$ cat src/rtl/throughout_or_pkg.sv
// ============================================================================
// throughout_or_pkg : shared types, encodings and helpers for the checker
// Revision: 1.0
// ============================================================================
`default_nettype none

package throughout_or_pkg;

   typedef enum logic [0:0] {
      IDLE   = 1'b0,
      ACTIVE = 1'b1
   } state_t;

   localparam logic CAUSE_GUARD   = 1'b0;
   localparam logic CAUSE_TIMEOUT = 1'b1;

   // Effective window: 0 behaves as 1, anything past win_max saturates.
   function automatic int unsigned clamp_win(input int unsigned len,
                                             input int unsigned win_max);
      if (len == 0)
         return 1;
      else if (len > win_max)
         return win_max;
      else
         return len;
   endfunction

   function automatic int unsigned popcount(input logic [31:0] v);
      int unsigned n;
      n = 0;
      for (int i = 0; i < 32; i++)
         n += int'(v[i]);
      return n;
   endfunction

endpackage

`default_nettype wire

$ cat src/rtl/tor_channel.sv
// ============================================================================
// tor_channel : one "guard throughout (A or B)" attempt FSM with registered results
// Revision: 1.0
// ============================================================================
`default_nettype none

module tor_channel
   import throughout_or_pkg::*;
#(
   parameter int unsigned WIN_MAX = 16,
   parameter int unsigned WL_W    = $clog2(WIN_MAX + 1),
   parameter int unsigned LAT_W   = (WIN_MAX > 1) ? $clog2(WIN_MAX) : 1
) (
   input  logic             clk,
   input  logic             rst,
   input  logic [WL_W-1:0]  win_len,
   input  logic             start,
   input  logic             guard,
   input  logic             ev_a,
   input  logic             ev_b,
   output logic             busy,
   output logic             pass,
   output logic             fail,
   output logic             cause,
   output logic [1:0]       hit,
   output logic [LAT_W-1:0] lat,
   output logic             drop
);

   state_t           state_q, state_d;
   logic [LAT_W-1:0] k_q, k_d;
   logic [LAT_W-1:0] last_q, last_d;
   logic             busy_q, busy_d;
   logic             pass_q, pass_d;
   logic             fail_q, fail_d;
   logic             cause_q, cause_d;
   logic [1:0]       hit_q, hit_d;
   logic [LAT_W-1:0] lat_q, lat_d;
   logic             drop_q, drop_d;

   logic [LAT_W-1:0] last_start;
   logic [LAT_W-1:0] k_cur;
   logic [LAT_W-1:0] last_cur;
   logic             evaluate;
   logic             resolved;

   // Stored as W-1 so the timeout test is a plain equality against k.
   assign last_start = LAT_W'(clamp_win(32'(win_len), WIN_MAX) - 1);

   always_comb begin
      state_d  = state_q;
      k_d      = k_q;
      last_d   = last_q;
      pass_d   = 1'b0;
      fail_d   = 1'b0;
      cause_d  = 1'b0;
      hit_d    = 2'b00;
      lat_d    = '0;
      drop_d   = 1'b0;
      evaluate = 1'b0;
      resolved = 1'b0;
      k_cur    = k_q;
      last_cur = last_q;

      if (state_q == IDLE) begin
         evaluate = start;
         k_cur    = '0;
         last_cur = last_start;
      end else begin
         evaluate = 1'b1;
         drop_d   = start;
      end

      if (evaluate) begin
         if (!guard) begin
            fail_d   = 1'b1;
            cause_d  = CAUSE_GUARD;
            resolved = 1'b1;
         end else if (ev_a || ev_b) begin
            pass_d   = 1'b1;
            hit_d    = {ev_b, ev_a};
            lat_d    = k_cur;
            resolved = 1'b1;
         end else if (k_cur == last_cur) begin
            fail_d   = 1'b1;
            cause_d  = CAUSE_TIMEOUT;
            resolved = 1'b1;
         end
      end

      if (resolved) begin
         state_d = IDLE;
      end else if (evaluate) begin
         state_d = ACTIVE;
         k_d     = k_cur + LAT_W'(1);
         last_d  = last_cur;
      end

      busy_d = (state_d == ACTIVE);
   end

   always_ff @(posedge clk or posedge rst) begin
      if (rst) begin
         state_q <= IDLE;
         k_q     <= '0;
         last_q  <= '0;
         busy_q  <= 1'b0;
         pass_q  <= 1'b0;
         fail_q  <= 1'b0;
         cause_q <= 1'b0;
         hit_q   <= 2'b00;
         lat_q   <= '0;
         drop_q  <= 1'b0;
      end else begin
         state_q <= state_d;
         k_q     <= k_d;
         last_q  <= last_d;
         busy_q  <= busy_d;
         pass_q  <= pass_d;
         fail_q  <= fail_d;
         cause_q <= cause_d;
         hit_q   <= hit_d;
         lat_q   <= lat_d;
         drop_q  <= drop_d;
      end
   end

   assign busy  = busy_q;
   assign pass  = pass_q;
   assign fail  = fail_q;
   assign cause = cause_q;
   assign hit   = hit_q;
   assign lat   = lat_q;
   assign drop  = drop_q;

endmodule

`default_nettype wire

$ cat config.mk
export PLATFORM = asap7
export DESIGN_NAME = tor_channel
export DESIGN_NICKNAME = d
export VERILOG_FILES = /design/src/rtl/throughout_or_pkg.sv /design/src/rtl/tor_channel.sv
export SDC_FILE = /design/constraint.sdc
export NUM_CORES = 1
export LEC_CHECK = 0
export ABC_AREA = 1
export BUFFER_PORTS_ARGS = -buffer_cell BUFx4_ASAP7_75t_R
export CORE_ASPECT_RATIO = 0.7
export CORE_MARGIN = 1
export CORE_UTILIZATION = 32
export CORNER = BC
export CTS_BUF_LIST = BUFx16f_ASAP7_75t_R
export DETAILED_ROUTE_END_ITERATION = 12
export GPL_ROUTABILITY_DRIVEN = 0
export SYNTH_ARGS = -nofsm -noshare
export SYNTH_HDL_FRONTEND = slang
export SYNTH_SLANG_ARGS = --single-unit
$ cat constraint.sdc
# times in ps, capacitances in fF
create_clock -name clk -period 515 [get_ports clk]
set_input_delay 0 -clock clk [delete_from_list [all_inputs] [get_ports clk]]
set_output_delay 0 -clock clk [all_outputs]
set_load 1 [all_outputs]
==> results of run 1 <==
==> synthesized netlist by cell type <==
| cell | instances |
|---|---|
| BUFx6f | 1 |
| INVx4 | 1 |
| AND2x2 | 6 |
| OAI21x1 | 5 |
| INVx2 | 2 |
| NAND2x1 | 28 |
| DFFASRHQNx1 | 19 |
| AOI21x1 | 5 |
| OA21x2 | 1 |
| INVx1 | 28 |
| XNOR2x1 | 1 |
| AND4x1 | 1 |
| NOR2x2 | 3 |
| AND3x1 | 3 |
| NOR2x1 | 13 |
| BUFx12f | 1 |
| XOR2x2 | 6 |
| NAND2x2 | 5 |
| INVx8 | 1 |
| OAI22x1 | 1 |
| NAND3x1 | 1 |
| XNOR2x2 | 2 |
| XOR2x1 | 1 |
| TIEHIx1 | 1 |
==> critical path, stage by stage, from the launching register on <==
cell and delay [ps]:
DFFASRHQNx1 76, NAND2x2 29, AOI21x1 11, AOI21x1 16
XOR2x2 30, NOR2x2 9, AOI21x1 45, NAND2x1 14
NAND2x1 10
==> cell families (layout without fill, tap and decap cells) <==
| kind of cell | Yosys count | after routing | synth area share |
|---|---|---|---|
| AOI/OAI and AO/OA | 12 | 12 | 0.0782 |
| xor gates and xnor gates | 10 | 10 | 0.0903 |
| buffers and inverters | 34 | 63 | 0.110 |
| DFF | 19 | 19 | 0.398 |
| other | 1 | 19 | 0.00242 |
| and+or+nand+nor | 60 | 60 | 0.321 |
==> placed cells by master, fill, tap and decap left out <==
master	instances
BUFx2	6
INVx8	1
INVx2	2
NOR2x2	3
NAND2x2	5
XOR2x1	1
OAI22x1	1
AND4x1	1
NAND3x1	1
XOR2x2	6
OA21x2	1
BUFx4	21
NAND2x1	28
OAI21x1	5
XNOR2x1	1
DFFASRHQNx1	19
AND3x1	3
AOI21x1	5
BUFx16f	3
NOR2x1	13
TIEHIx1	19
INVx4	1
AND2x2	6
INVx1	29
XNOR2x2	2
==> worst max path at each step <==
stage                                        to  slack, ps  cells after the start
after CTS                 last_q[2]$_DFFE_PP0P_        258                      8
after detailed placement  last_q[2]$_DFFE_PP0P_        259                      8
final                     last_q[2]$_DFFE_PP0P_        258                      8
after global routing      last_q[0]$_DFFE_PP0P_        250                      8
after floorplan              k_q[0]$_DFFE_PP0P_        315                     10
after global placement    last_q[0]$_DFFE_PP0P_        261                      8
==> what timing repair did <==
item | CTS | global route
resized for setup | 0 | 0
hold buffers | 6 | 0
hold endpoints to repair | 4 | 0
==> area by class of cell <==
| class | instances | area [sq um] | share of cell area |
|---|---|---|---|
| inverter | 32 | 1.57 | 0.0675 |
| clock inverter | 1 | 0.0437 | 0.00188 |
| tie | 19 | 0.831 | 0.0356 |
| multi-input combinational | 82 | 8.85 | 0.379 |
| sequential | 19 | 7.20 | 0.309 |
| tap | 44 | 1.28 | 0.0550 |
| clock buffer | 3 | 0.962 | 0.0413 |
| timing repair buffer | 27 | 2.58 | 0.111 |
==> per-layer routing <==
layer / vias up / share of wire
M7: - / 0
M5: 0 / 0.065
M3: 41 / 0.43
M2: 587 / 0.44
M6: 0 / 0
M4: 21 / 0.054
M1: 463 / -
==> power groups by stage <==
stage / sequential (mW) / combinational [mW] / clock (mW)
final: 0.0454 / 0.0321 / 0.0750
after global routing: 0.0457 / 0.0339 / 0.0777
after CTS: 0.0454 / 0.0323 / 0.0758
after detailed placement: 0.0460 / 0.0312 / 0
after global placement: 0.0460 / 0.0311 / 0
after floorplan: 0.0453 / 0.0252 / 0
==> sequential cells by signal, indices dropped and copies added, names as in the netlist <==
signal / count
last_q: 4
pass: 1
drop: 1
hit: 2
lat: 4
cause: 1
busy: 1
fail: 1
k_q: 4
==> per-stage QoR <==
step / power (mW) / cell area (sq um) / hold WS [ps] / instances
4_1_cts: 0.154 / 23.3 / 1.29 / 227
3_3_place_gp: 0.0770 / 21.9 / 14.4 / 217
3_5_place_dp: 0.0772 / 21.9 / 14.6 / 217
5_1_grt: 0.157 / 23.3 / 1.57 / 227
2_1_floorplan: 0.0704 / 18.9 / -4.91 / 154
6_report: 0.153 / 23.3 / 1.72 / 227
==> flow_summary_export.csv, run 1 <==
group,metric,value,unit
global_route,grt_pass1_wl,467,um
placement,port_buffers,21,
setup_path,reg2reg_to,"last_q[2]$_DFFE_PP0P_",
route,dr.pass1.iters,3,
sta,tns,0,ps
sta,fin_crit,257,ps
cells_and_area,n_antenna_cell,0,
setup_path,path_max_fanout,9,
cells_and_area,syn_to_final_growth,29.0,%
floorplan,die_x,11.0,um
logic_synthesis,netlist_area,18.1,sq um
route,vias,1112,
worst_hold_path,min_path_cells,3,
logic_synthesis,yosys-top-cells-area,"DFFASRHQNx1, NAND2x1, INVx1",
clock_tree,numCtsBuffers,3,
global_route,grt_pass1_vias,1087,
sta,finClkSkew,1.25,ps
power,switchingPower,0.0427,mW
sta,maxSlewViolCount,0,
clock_tree,clockBufferDepth,2,
job,cap_violations,0,
floorplan,dieArea,91.0,sq um
setup_path,start_kind,"flop",
status,status,"completed",
floorplan,die_h,8.29,um
cells_and_area,nFillCells,253,
route,wl_m4,15,um
power,p_sw_frac,0.280,
clock_tree,cts_tree,"done",
power,intPower,0.110,mW
logic_synthesis,synth_top_area_cell,"DFFASRHQNx1",
setup_path,cp.required,529,ps
setup_path,rr_worst_depth,8,
global_route,top_usage_layer,"M2",
global_route,m3_usage,0.0708,
cells_and_area,layout.nets,195,
sta,max_slew.worst_pin.slew,120,ps
sta,fin_ws,258,ps
clock_tree,cts_sinks,19,
clock_tree,worstSkewPairLatency,28,ps
setup_path,setup.worst_path.start,"busy$_DFFE_PP0P_",
worst_hold_path,min_path_type,"in -> reg",
global_route,grt_use_m4,0.0175,
sta,fmax,3.89,GHz
clock_tree,clk_pin_slew,8,ps
power,p_comb_frac,0.210,
route,drtIter0Drc,14,
global_route,m2_usage,0.0928,
route,wire_per_inst,1.22,um
logic_synthesis,ys_ff_latch,19,
floorplan,rows,22,
power,pwr-share-seq,0.298,
floorplan,core-area,52.9,sq um
clock_tree,cts_setup_buffers,0,
sta,hold_viol,0,
global_route,grt_max_degree,20,
clock_tree,htreeDepth,1,
power,p_clk_frac,0.492,
setup_path,worst-setup-path-type,"reg -> reg",
power,powerDensity,6540,nW/um^2
placement,dpl.hpwl,232,um
clock_tree,clk_root_buffer_cell,"BUFx16f",
setup_path,endpoint_kind,"flop",
logic_synthesis,ys_warn_count,1,
logic_synthesis,synth_cells,136,
route,wl_m3,119,um
cells_and_area,postLayoutCoreUtil,0.441,
setup_path,r2r_setup_slack,258,ps
setup_path,worst-endpoint-arrival,271,ps
placement,dpl_worst_slack,259,ps
route,vias_per_cell,4.90,
route,drcViolationCount,0,
floorplan,start_util,0.342,
power,cellLeakagePower,12.5,nW
route,wl_m2,122,um
global_route,gr-usage-all-layers,0.0407,
logic_synthesis,netlist.area_leader.share,0.398,
global_route,grt_remaining_overflow,0,
worst_hold_path,min_from,"ev_a",
route,ant_nets,0,
route,drt_wl_total,276,um
cells_and_area,drive_gt1_frac,0.311,
sta,setup_violations,0,
power,ir_worst_vdd,2970,uV
sta,finalCritPeriodShare,0.499,
logic_synthesis,syn_avg_cell_area,0.133,sq um
logic_synthesis,synth_cell_type_count,24,
worst_hold_path,hold_end,"hit[0]$_DFF_PP0_",
setup_path,rr_startpoint,"busy$_DFFE_PP0P_",
sta,slew_headroom,0.625,
sta,rsz0062_at_grt,"false",
floorplan,io_pins,22,
logic_synthesis,yosysSeqAreaShare,0.398,
No activity file was read; power rests on OpenSTA's default activity.
==> run 2, diff against run 1 <==
--- a/config.mk
+++ b/config.mk
@@ -5,7 +5,7 @@
 export SDC_FILE = /design/constraint.sdc
 export NUM_CORES = 1
 export LEC_CHECK = 0
-export ABC_AREA = 1
+export ABC_AREA = 0
 export BUFFER_PORTS_ARGS = -buffer_cell BUFx4_ASAP7_75t_R
 export CORE_ASPECT_RATIO = 0.7
 export CORE_MARGIN = 1
==> constraint.sdc (replaced) <==
# times in ps, capacitances in fF
create_clock -name clk -period 261 [get_ports clk]
set_input_delay 0 -clock clk [delete_from_list [all_inputs] [get_ports clk]]
set_output_delay 0 -clock clk [all_outputs]
set_load 1 [all_outputs]
==> run 2 against run 1 <==
Worst hold slack gained 0.81 ps. Area after synthesis shrank 9.9%. Combinational power grew 71%. Synthesized cell count shrank 13%. Clock power grew 99%. Die area shrank 7.9%. Register-to-register slack lost 210 ps. First-iteration DRC count grew 29%.
==> flow_summary_export.csv, run 2 <==
group,metric,value,unit
global_route,grt_pass1_vias,1144,
cells_and_area,syn_to_final_growth,31.9,%
route,vias_per_cell,5.70,
logic_synthesis,ys_warn_count,1,
setup_path,worst-setup-path-type,"reg -> reg",
sta,fin_ws,46.3,ps
clock_tree,clockBufferDepth,2,
floorplan,start_util,0.339,
clock_tree,clk_pin_slew,9,ps
route,wl_m4,24,um
sta,setup_violations,0,
setup_path,cpLargestDelayFamily,"compound AO/OA/AOI/OAI gates",
clock_tree,clk_root_buffer_cell,"BUFx16f",
cells_and_area,layout_common_cells,"INVx1, BUFx4, DFFASRHQNx1, TIEHIx1, NOR2x1",
logic_synthesis,synth_cells,119,
logic_synthesis,ys_ff_latch,19,
clock_tree,numCtsBuffers,3,
placement,dpl.hpwl,236,um
route,drtIter0Drc,18,
route,dr.pass1.iters,3,
power,p_total,0.292,mW
sta,rsz0062_at_grt,"false",
power,cellLeakagePower,11.2,nW
power,powerDensity,13600,nW/um^2
route,vias,1175,
route,ant_nets,0,
logic_synthesis,yosysSeqAreaShare,0.442,
setup_path,endpoint_kind,"flop",
floorplan,core-area,48.1,sq um
placement,port_buffers,21,
floorplan,die_h,7.97,um
sta,fin_crit,215,ps
floorplan,rows,21,
floorplan,die_x,10.5,um
logic_synthesis,netlist.area_leader.share,0.442,
sta,finalCritPeriodShare,0.822,
logic_synthesis,syn_avg_cell_area,0.137,sq um
setup_path,critPathSlowestCell,"DFFASRHQNx1",
floorplan,io_pins,22,
global_route,grt_pass1_wl,502,um
global_route,grt_remaining_overflow,0,
setup_path,crit_chain,"BUFx3 -> AO21x1 -> OA211x2 -> AOI21x1 -> AO21x2 -> AO32x2",
logic_synthesis,synth-main-ff-cell,"DFFASRHQNx1",
setup_path,start_kind,"flop",
logic_synthesis,netlist_area,16.3,sq um
clock_tree,worstSkewPairLatency,29,ps
sta,slew_headroom,0.628,
route,drt_wl_total,299,um
setup_path,slowest_delay,50,ps
worst_hold_path,min_path_type,"in -> reg",
cells_and_area,drive_gt1_frac,0.396,
logic_synthesis,yosysMostFrequentCell,"INVx1",
logic_synthesis,yosys-top-cells-area,"DFFASRHQNx1, INVx1, OA21x2",
cells_and_area,layout.nets,176,
route,drcViolationCount,0,
clock_tree,htreeDepth,1,
setup_path,rr_worst_depth,6,
clock_tree,cts_sinks,19,
logic_synthesis,synth_top_area_cell,"DFFASRHQNx1",
global_route,gr-usage-all-layers,0.0481,
setup_path,path_max_fanout,11,
clock_tree,cts_tree,"done",
sta,whs,2.53,ps
power,ir_worst_vdd,4760,uV
route,wl_m2,123,um
floorplan,dieArea,83.9,sq um
route,wl_m3,135,um
sta,fmax,4.66,GHz
logic_synthesis,synth_common_cells,"INVx1, DFFASRHQNx1, NOR2x1, AO21x1, OA21x2",
worst_hold_path,min_path_cells,3,
job,cap_violations,0,
setup_path,path_depth,6,
global_route,grt_max_degree,20,
setup_path,worst-endpoint-arrival,228,ps
logic_synthesis,synth_cell_type_count,31,
logic_synthesis,async_flop_share,1.00,
sta,tns,0,ps
cells_and_area,n_antenna_cell,0,
sta,finClkSkew,2.28,ps
sta,hold_viol,0,
setup_path,cp.required,274,ps
status,status,"completed",
sta,maxSlewViolCount,0,
placement,dpl_worst_slack,50.8,ps
sta,max_slew.worst_pin.slew,119,ps
setup_path,path_buf_inv,1,
route,wire_per_inst,1.45,um
==> run 2: final cells by class <==
type	instances	area (sq um)
flip-flops and latches	19	7.20
multi-input cells	73	7.57
clock inverters	1	0.0437
well taps	42	1.22
repair buffers	26	2.54
clock buffers	3	0.962
tie cells	19	0.831
inverters	23	1.11
fillers	248	26.6
==> run 2: power by group <==
part | internal (mW) | switching [mW]
sequential | 0.0832 | 0.00493
combinational | 0.0281 | 0.0267
clock | 0.106 | 0.0434
==> run 2: metrics by stage <==
step | utilization | cells | instance area, sq um
2_1_floorplan | - | 137 | 17.1
3_3_place_gp | 0.421 | 199 | 20.3
3_5_place_dp | 0.421 | 199 | 20.3
4_1_cts | 0.447 | 206 | 21.5
5_1_grt | 0.447 | 206 | 21.5
6_report | 0.447 | 206 | 21.5
==> run 2: worst reg2reg max path, stage by stage (launching register included) <==
cell and delay, ps:
DFFASRHQNx1 50, BUFx3 27, AO21x1 19, OA211x2 29, AOI21x1 19, AO21x2 30
AO32x2 26
==> run 2: final timing paths <==
path                                            to          startpoint  slack (ps)
worst min-delay path              hit[1]$_DFF_PP0_                ev_b           3
worst max-delay path            k_q[3]$_DFFE_PP0P_    busy$_DFFE_PP0P_          46
worst max register to register  k_q[3]$_DFFE_PP0P_    busy$_DFFE_PP0P_          46
min in group asynchronous         lat[3]$_DFF_PP0_                 rst           5
worst min register to register    lat[3]$_DFF_PP0_  k_q[3]$_DFFE_PP0P_          46
max in group asynchronous          cause$_DFF_PP0_                 rst         237
==> run 2: cell families after synthesis <==
logic type,Yosys count,synth area share
AO/OA/AOI/OAI,34,0.241
AND/OR/NAND/NOR,37,0.204
XOR/XNOR,2,0.0197
buffers and inverters,26,0.0904
other,1,0.00269
flip-flops,19,0.442
==> run 2: what timing repair did <==
action	4_1_cts	5_1_grt
setup endpoints to repair	0	0
hold buffers	3	0
setup buffers	0	0
endpoints found under the hold margin	3	0
resized for setup	0	0
==> run 2: routing by layer <==
layer | GRT usage | share of wire | vias up
M1 | - | - | 466
M2 | 0.107 | 0.41 | 625
M3 | 0.0920 | 0.45 | 67
M4 | 0.0178 | 0.080 | 17
M5 | 0.0200 | 0.054 | 0
M6 | 0 | 0 | 0
M7 | 0 | 0 | -
==> run 3, diff against run 2 <==
==> constraint.sdc (replaced) <==
# times in ps, capacitances in fF
create_clock -name clk -period 190 [get_ports clk]
set_input_delay 0 -clock clk [delete_from_list [all_inputs] [get_ports clk]]
set_output_delay 0 -clock clk [all_outputs]
set_load 1 [all_outputs]
==> run 3 against run 2 <==
The run now ends with setup timing unresolved. Worst hold slack better by 0.37 ps. Setup slack worse by 55 ps. Via count grew 8.5%. Clock skew is 0.64 ps lower. Global-route usage up 0.36 points. Routed wire length increased by 8.4%. Fmax is 7.9% higher. Critical endpoint unchanged. Largest cell class unchanged. Largest power group unchanged.
==> flow_summary_export.csv, run 3 (synthesis results as in run 2) <==
group,metric,value,unit
floorplan,dieArea,83.9,sq um
cells_and_area,nFillCells,244,
floorplan,die_x,10.5,um
clock_tree,numCtsBuffers,3,
cells_and_area,layout.nets,189,
cells_and_area,syn_to_final_growth,38.9,%
route,wire_per_inst,1.48,um
setup_path,path_buf_inv,2,
worst_hold_path,min_path_type,"in -> reg",
placement,port_buffers,21,
setup_path,critPathSlowestCell,"DFFASRHQNx1",
global_route,grt_max_degree,20,
setup_path,cp.required,204,ps
setup_path,worst-endpoint-arrival,213,ps
floorplan,rows,21,
route,vias,1275,
global_route,grt_pass1_vias,1266,
setup_path,path_max_fanout,6,
clock_tree,htreeDepth,1,
cells_and_area,seq_area,7.20,sq um
sta,hold_viol,0,
clock_tree,cts_sinks,19,
clock_tree,cts_tree,"done",
route,drt_wl_total,324,um
power,cellLeakagePower,12.7,nW
route,drcViolationCount,0,
clock_tree,clockBufferDepth,2,
sta,maxSlewViolCount,0,
sta,fin_ws,-8.88,ps
route,ant_nets,0,
clock_tree,clk_pin_slew,8,ps
setup_path,slowest_delay,41,ps
sta,fmax,5.03,GHz
setup_path,worst-setup-path-type,"reg -> reg",
floorplan,die_h,7.97,um
global_route,grt_pass1_wl,545,um
sta,whs,2.90,ps
job,cap_violations,0,
placement,dpl_worst_slack,-11.8,ps
setup_path,endpoint_kind,"flop",
placement,place_area,21.2,sq um
clock_tree,clk_root_buffer_cell,"BUFx16f",
clock_tree,worstSkewPairLatency,28,ps
power,powerDensity,17900,nW/um^2
sta,slew_headroom,0.645,
power,p_total,0.405,mW
cells_and_area,drive_gt1_frac,0.441,
setup_path,cpLargestDelayFamily,"compound AO/OA/AOI/OAI gates",
status,violations,"setup timing",
setup_path,crit_chain,"BUFx3 -> INVx4 -> OR3x1 -> OAI21x1 -> AND4x2 -> AO21x2 -> AO32x2",
cells_and_area,stdcell_area,22.6,sq um
sta,rsz0062_at_grt,"true",
cells_and_area,multiInputGateArea,7.57,sq um
sta,finClkSkew,1.64,ps
route,vias_per_cell,5.82,
placement,dpl.hpwl,262,um
cells_and_area,n_antenna_cell,0,
cells_and_area,layout_common_cells,"INVx1, BUFx4, DFFASRHQNx1, TIEHIx1, BUFx3",
sta,setup_violations,8,
route,drtIter0Drc,14,
floorplan,io_pins,22,
floorplan,start_util,0.339,
power,ir_worst_vdd,5810,uV
global_route,grt_remaining_overflow,0,
status,status,"complete, but fails checks",
route,dr.pass1.iters,3,
setup_path,start_kind,"flop",
floorplan,core-area,48.1,sq um
sta,fin_crit,199,ps
global_route,gr-usage-all-layers,0.0517,
sta,max_slew.worst_pin.slew,114,ps
sta,finalCritPeriodShare,1.05,
run 3: cell count changes in the layout (fill, tap and decap cells not counted):
cell	delta
BUFx3	+13
run 3: final timing paths:
kind / startpoint / to / slack, ps / depth (start not counted)
max in group asynchronous: rst / busy$_DFFE_PP0P_ / 168 / 2
min: start / drop$_DFF_PP0_ / 3 / 3
min reg2reg: k_q[3]$_DFFE_PP0P_ / lat[3]$_DFF_PP0_ / 46 / 1
max: busy$_DFFE_PP0P_ / k_q[3]$_DFFE_PP0P_ / -9 / 7
max reg2reg: busy$_DFFE_PP0P_ / k_q[3]$_DFFE_PP0P_ / -9 / 7
min in group asynchronous: rst / lat[1]$_DFF_PP0_ / 6 / 2
run 3: routing by layer:
metal	global-route usage	wire length [um]	vias up
M6	0	0	0
M7	0	0	-
M5	0.0216	20	0
M1	-	-	492
M4	0.0217	26	18
M3	0.104	153	68
M2	0.107	124	697
run 3: where the power goes:
group | internal, mW | leakage [nW] | switching [mW] | total, mW
registers | 0.114 | 2.06 | 0.00625 | 0.121
clock network | 0.145 | 0.995 | 0.0577 | 0.203
logic | 0.0425 | 9.66 | 0.0391 | 0.0817
total | 0.302 | 12.7 | 0.103 | 0.405
run 3: area by class of cell:
type / instances / share of cell area
Multi-Input combinational cell: 73 / 0.335
Sequential cell: 19 / 0.319
Timing Repair Buffer: 39 / 0.162
Tap cell: 42 / 0.0542
Inverter: 23 / 0.0490
Clock buffer: 3 / 0.0426
Tie cell: 19 / 0.0368
Clock inverter: 1 / 0.00193
run 3: stage by stage:
step,instances,util,TNS [ps]
after floorplan,137,-,-59.9
after global placement,210,0.441,-53.0
after detailed placement,210,0.441,-67.8
after CTS,219,0.470,-37.7
after global routing,219,0.470,-84.6
final,219,0.470,-47.1
run 3: what timing repair did:
item,in CTS,in global routing
hold buffers,3,0
resized for setup,0,0
pin swaps,0,1
setup buffers,2,0
setup endpoints to repair,8,9
hold endpoints to repair,3,0
run 3: worst reg2reg max path, stage by stage (launching register included):
cell         delay [ps]
DFFASRHQNx1          41
BUFx3                18
INVx4                 7
OR3x1                26
OAI21x1              11
AND4x2               32
AO21x2               26
AO32x2               24
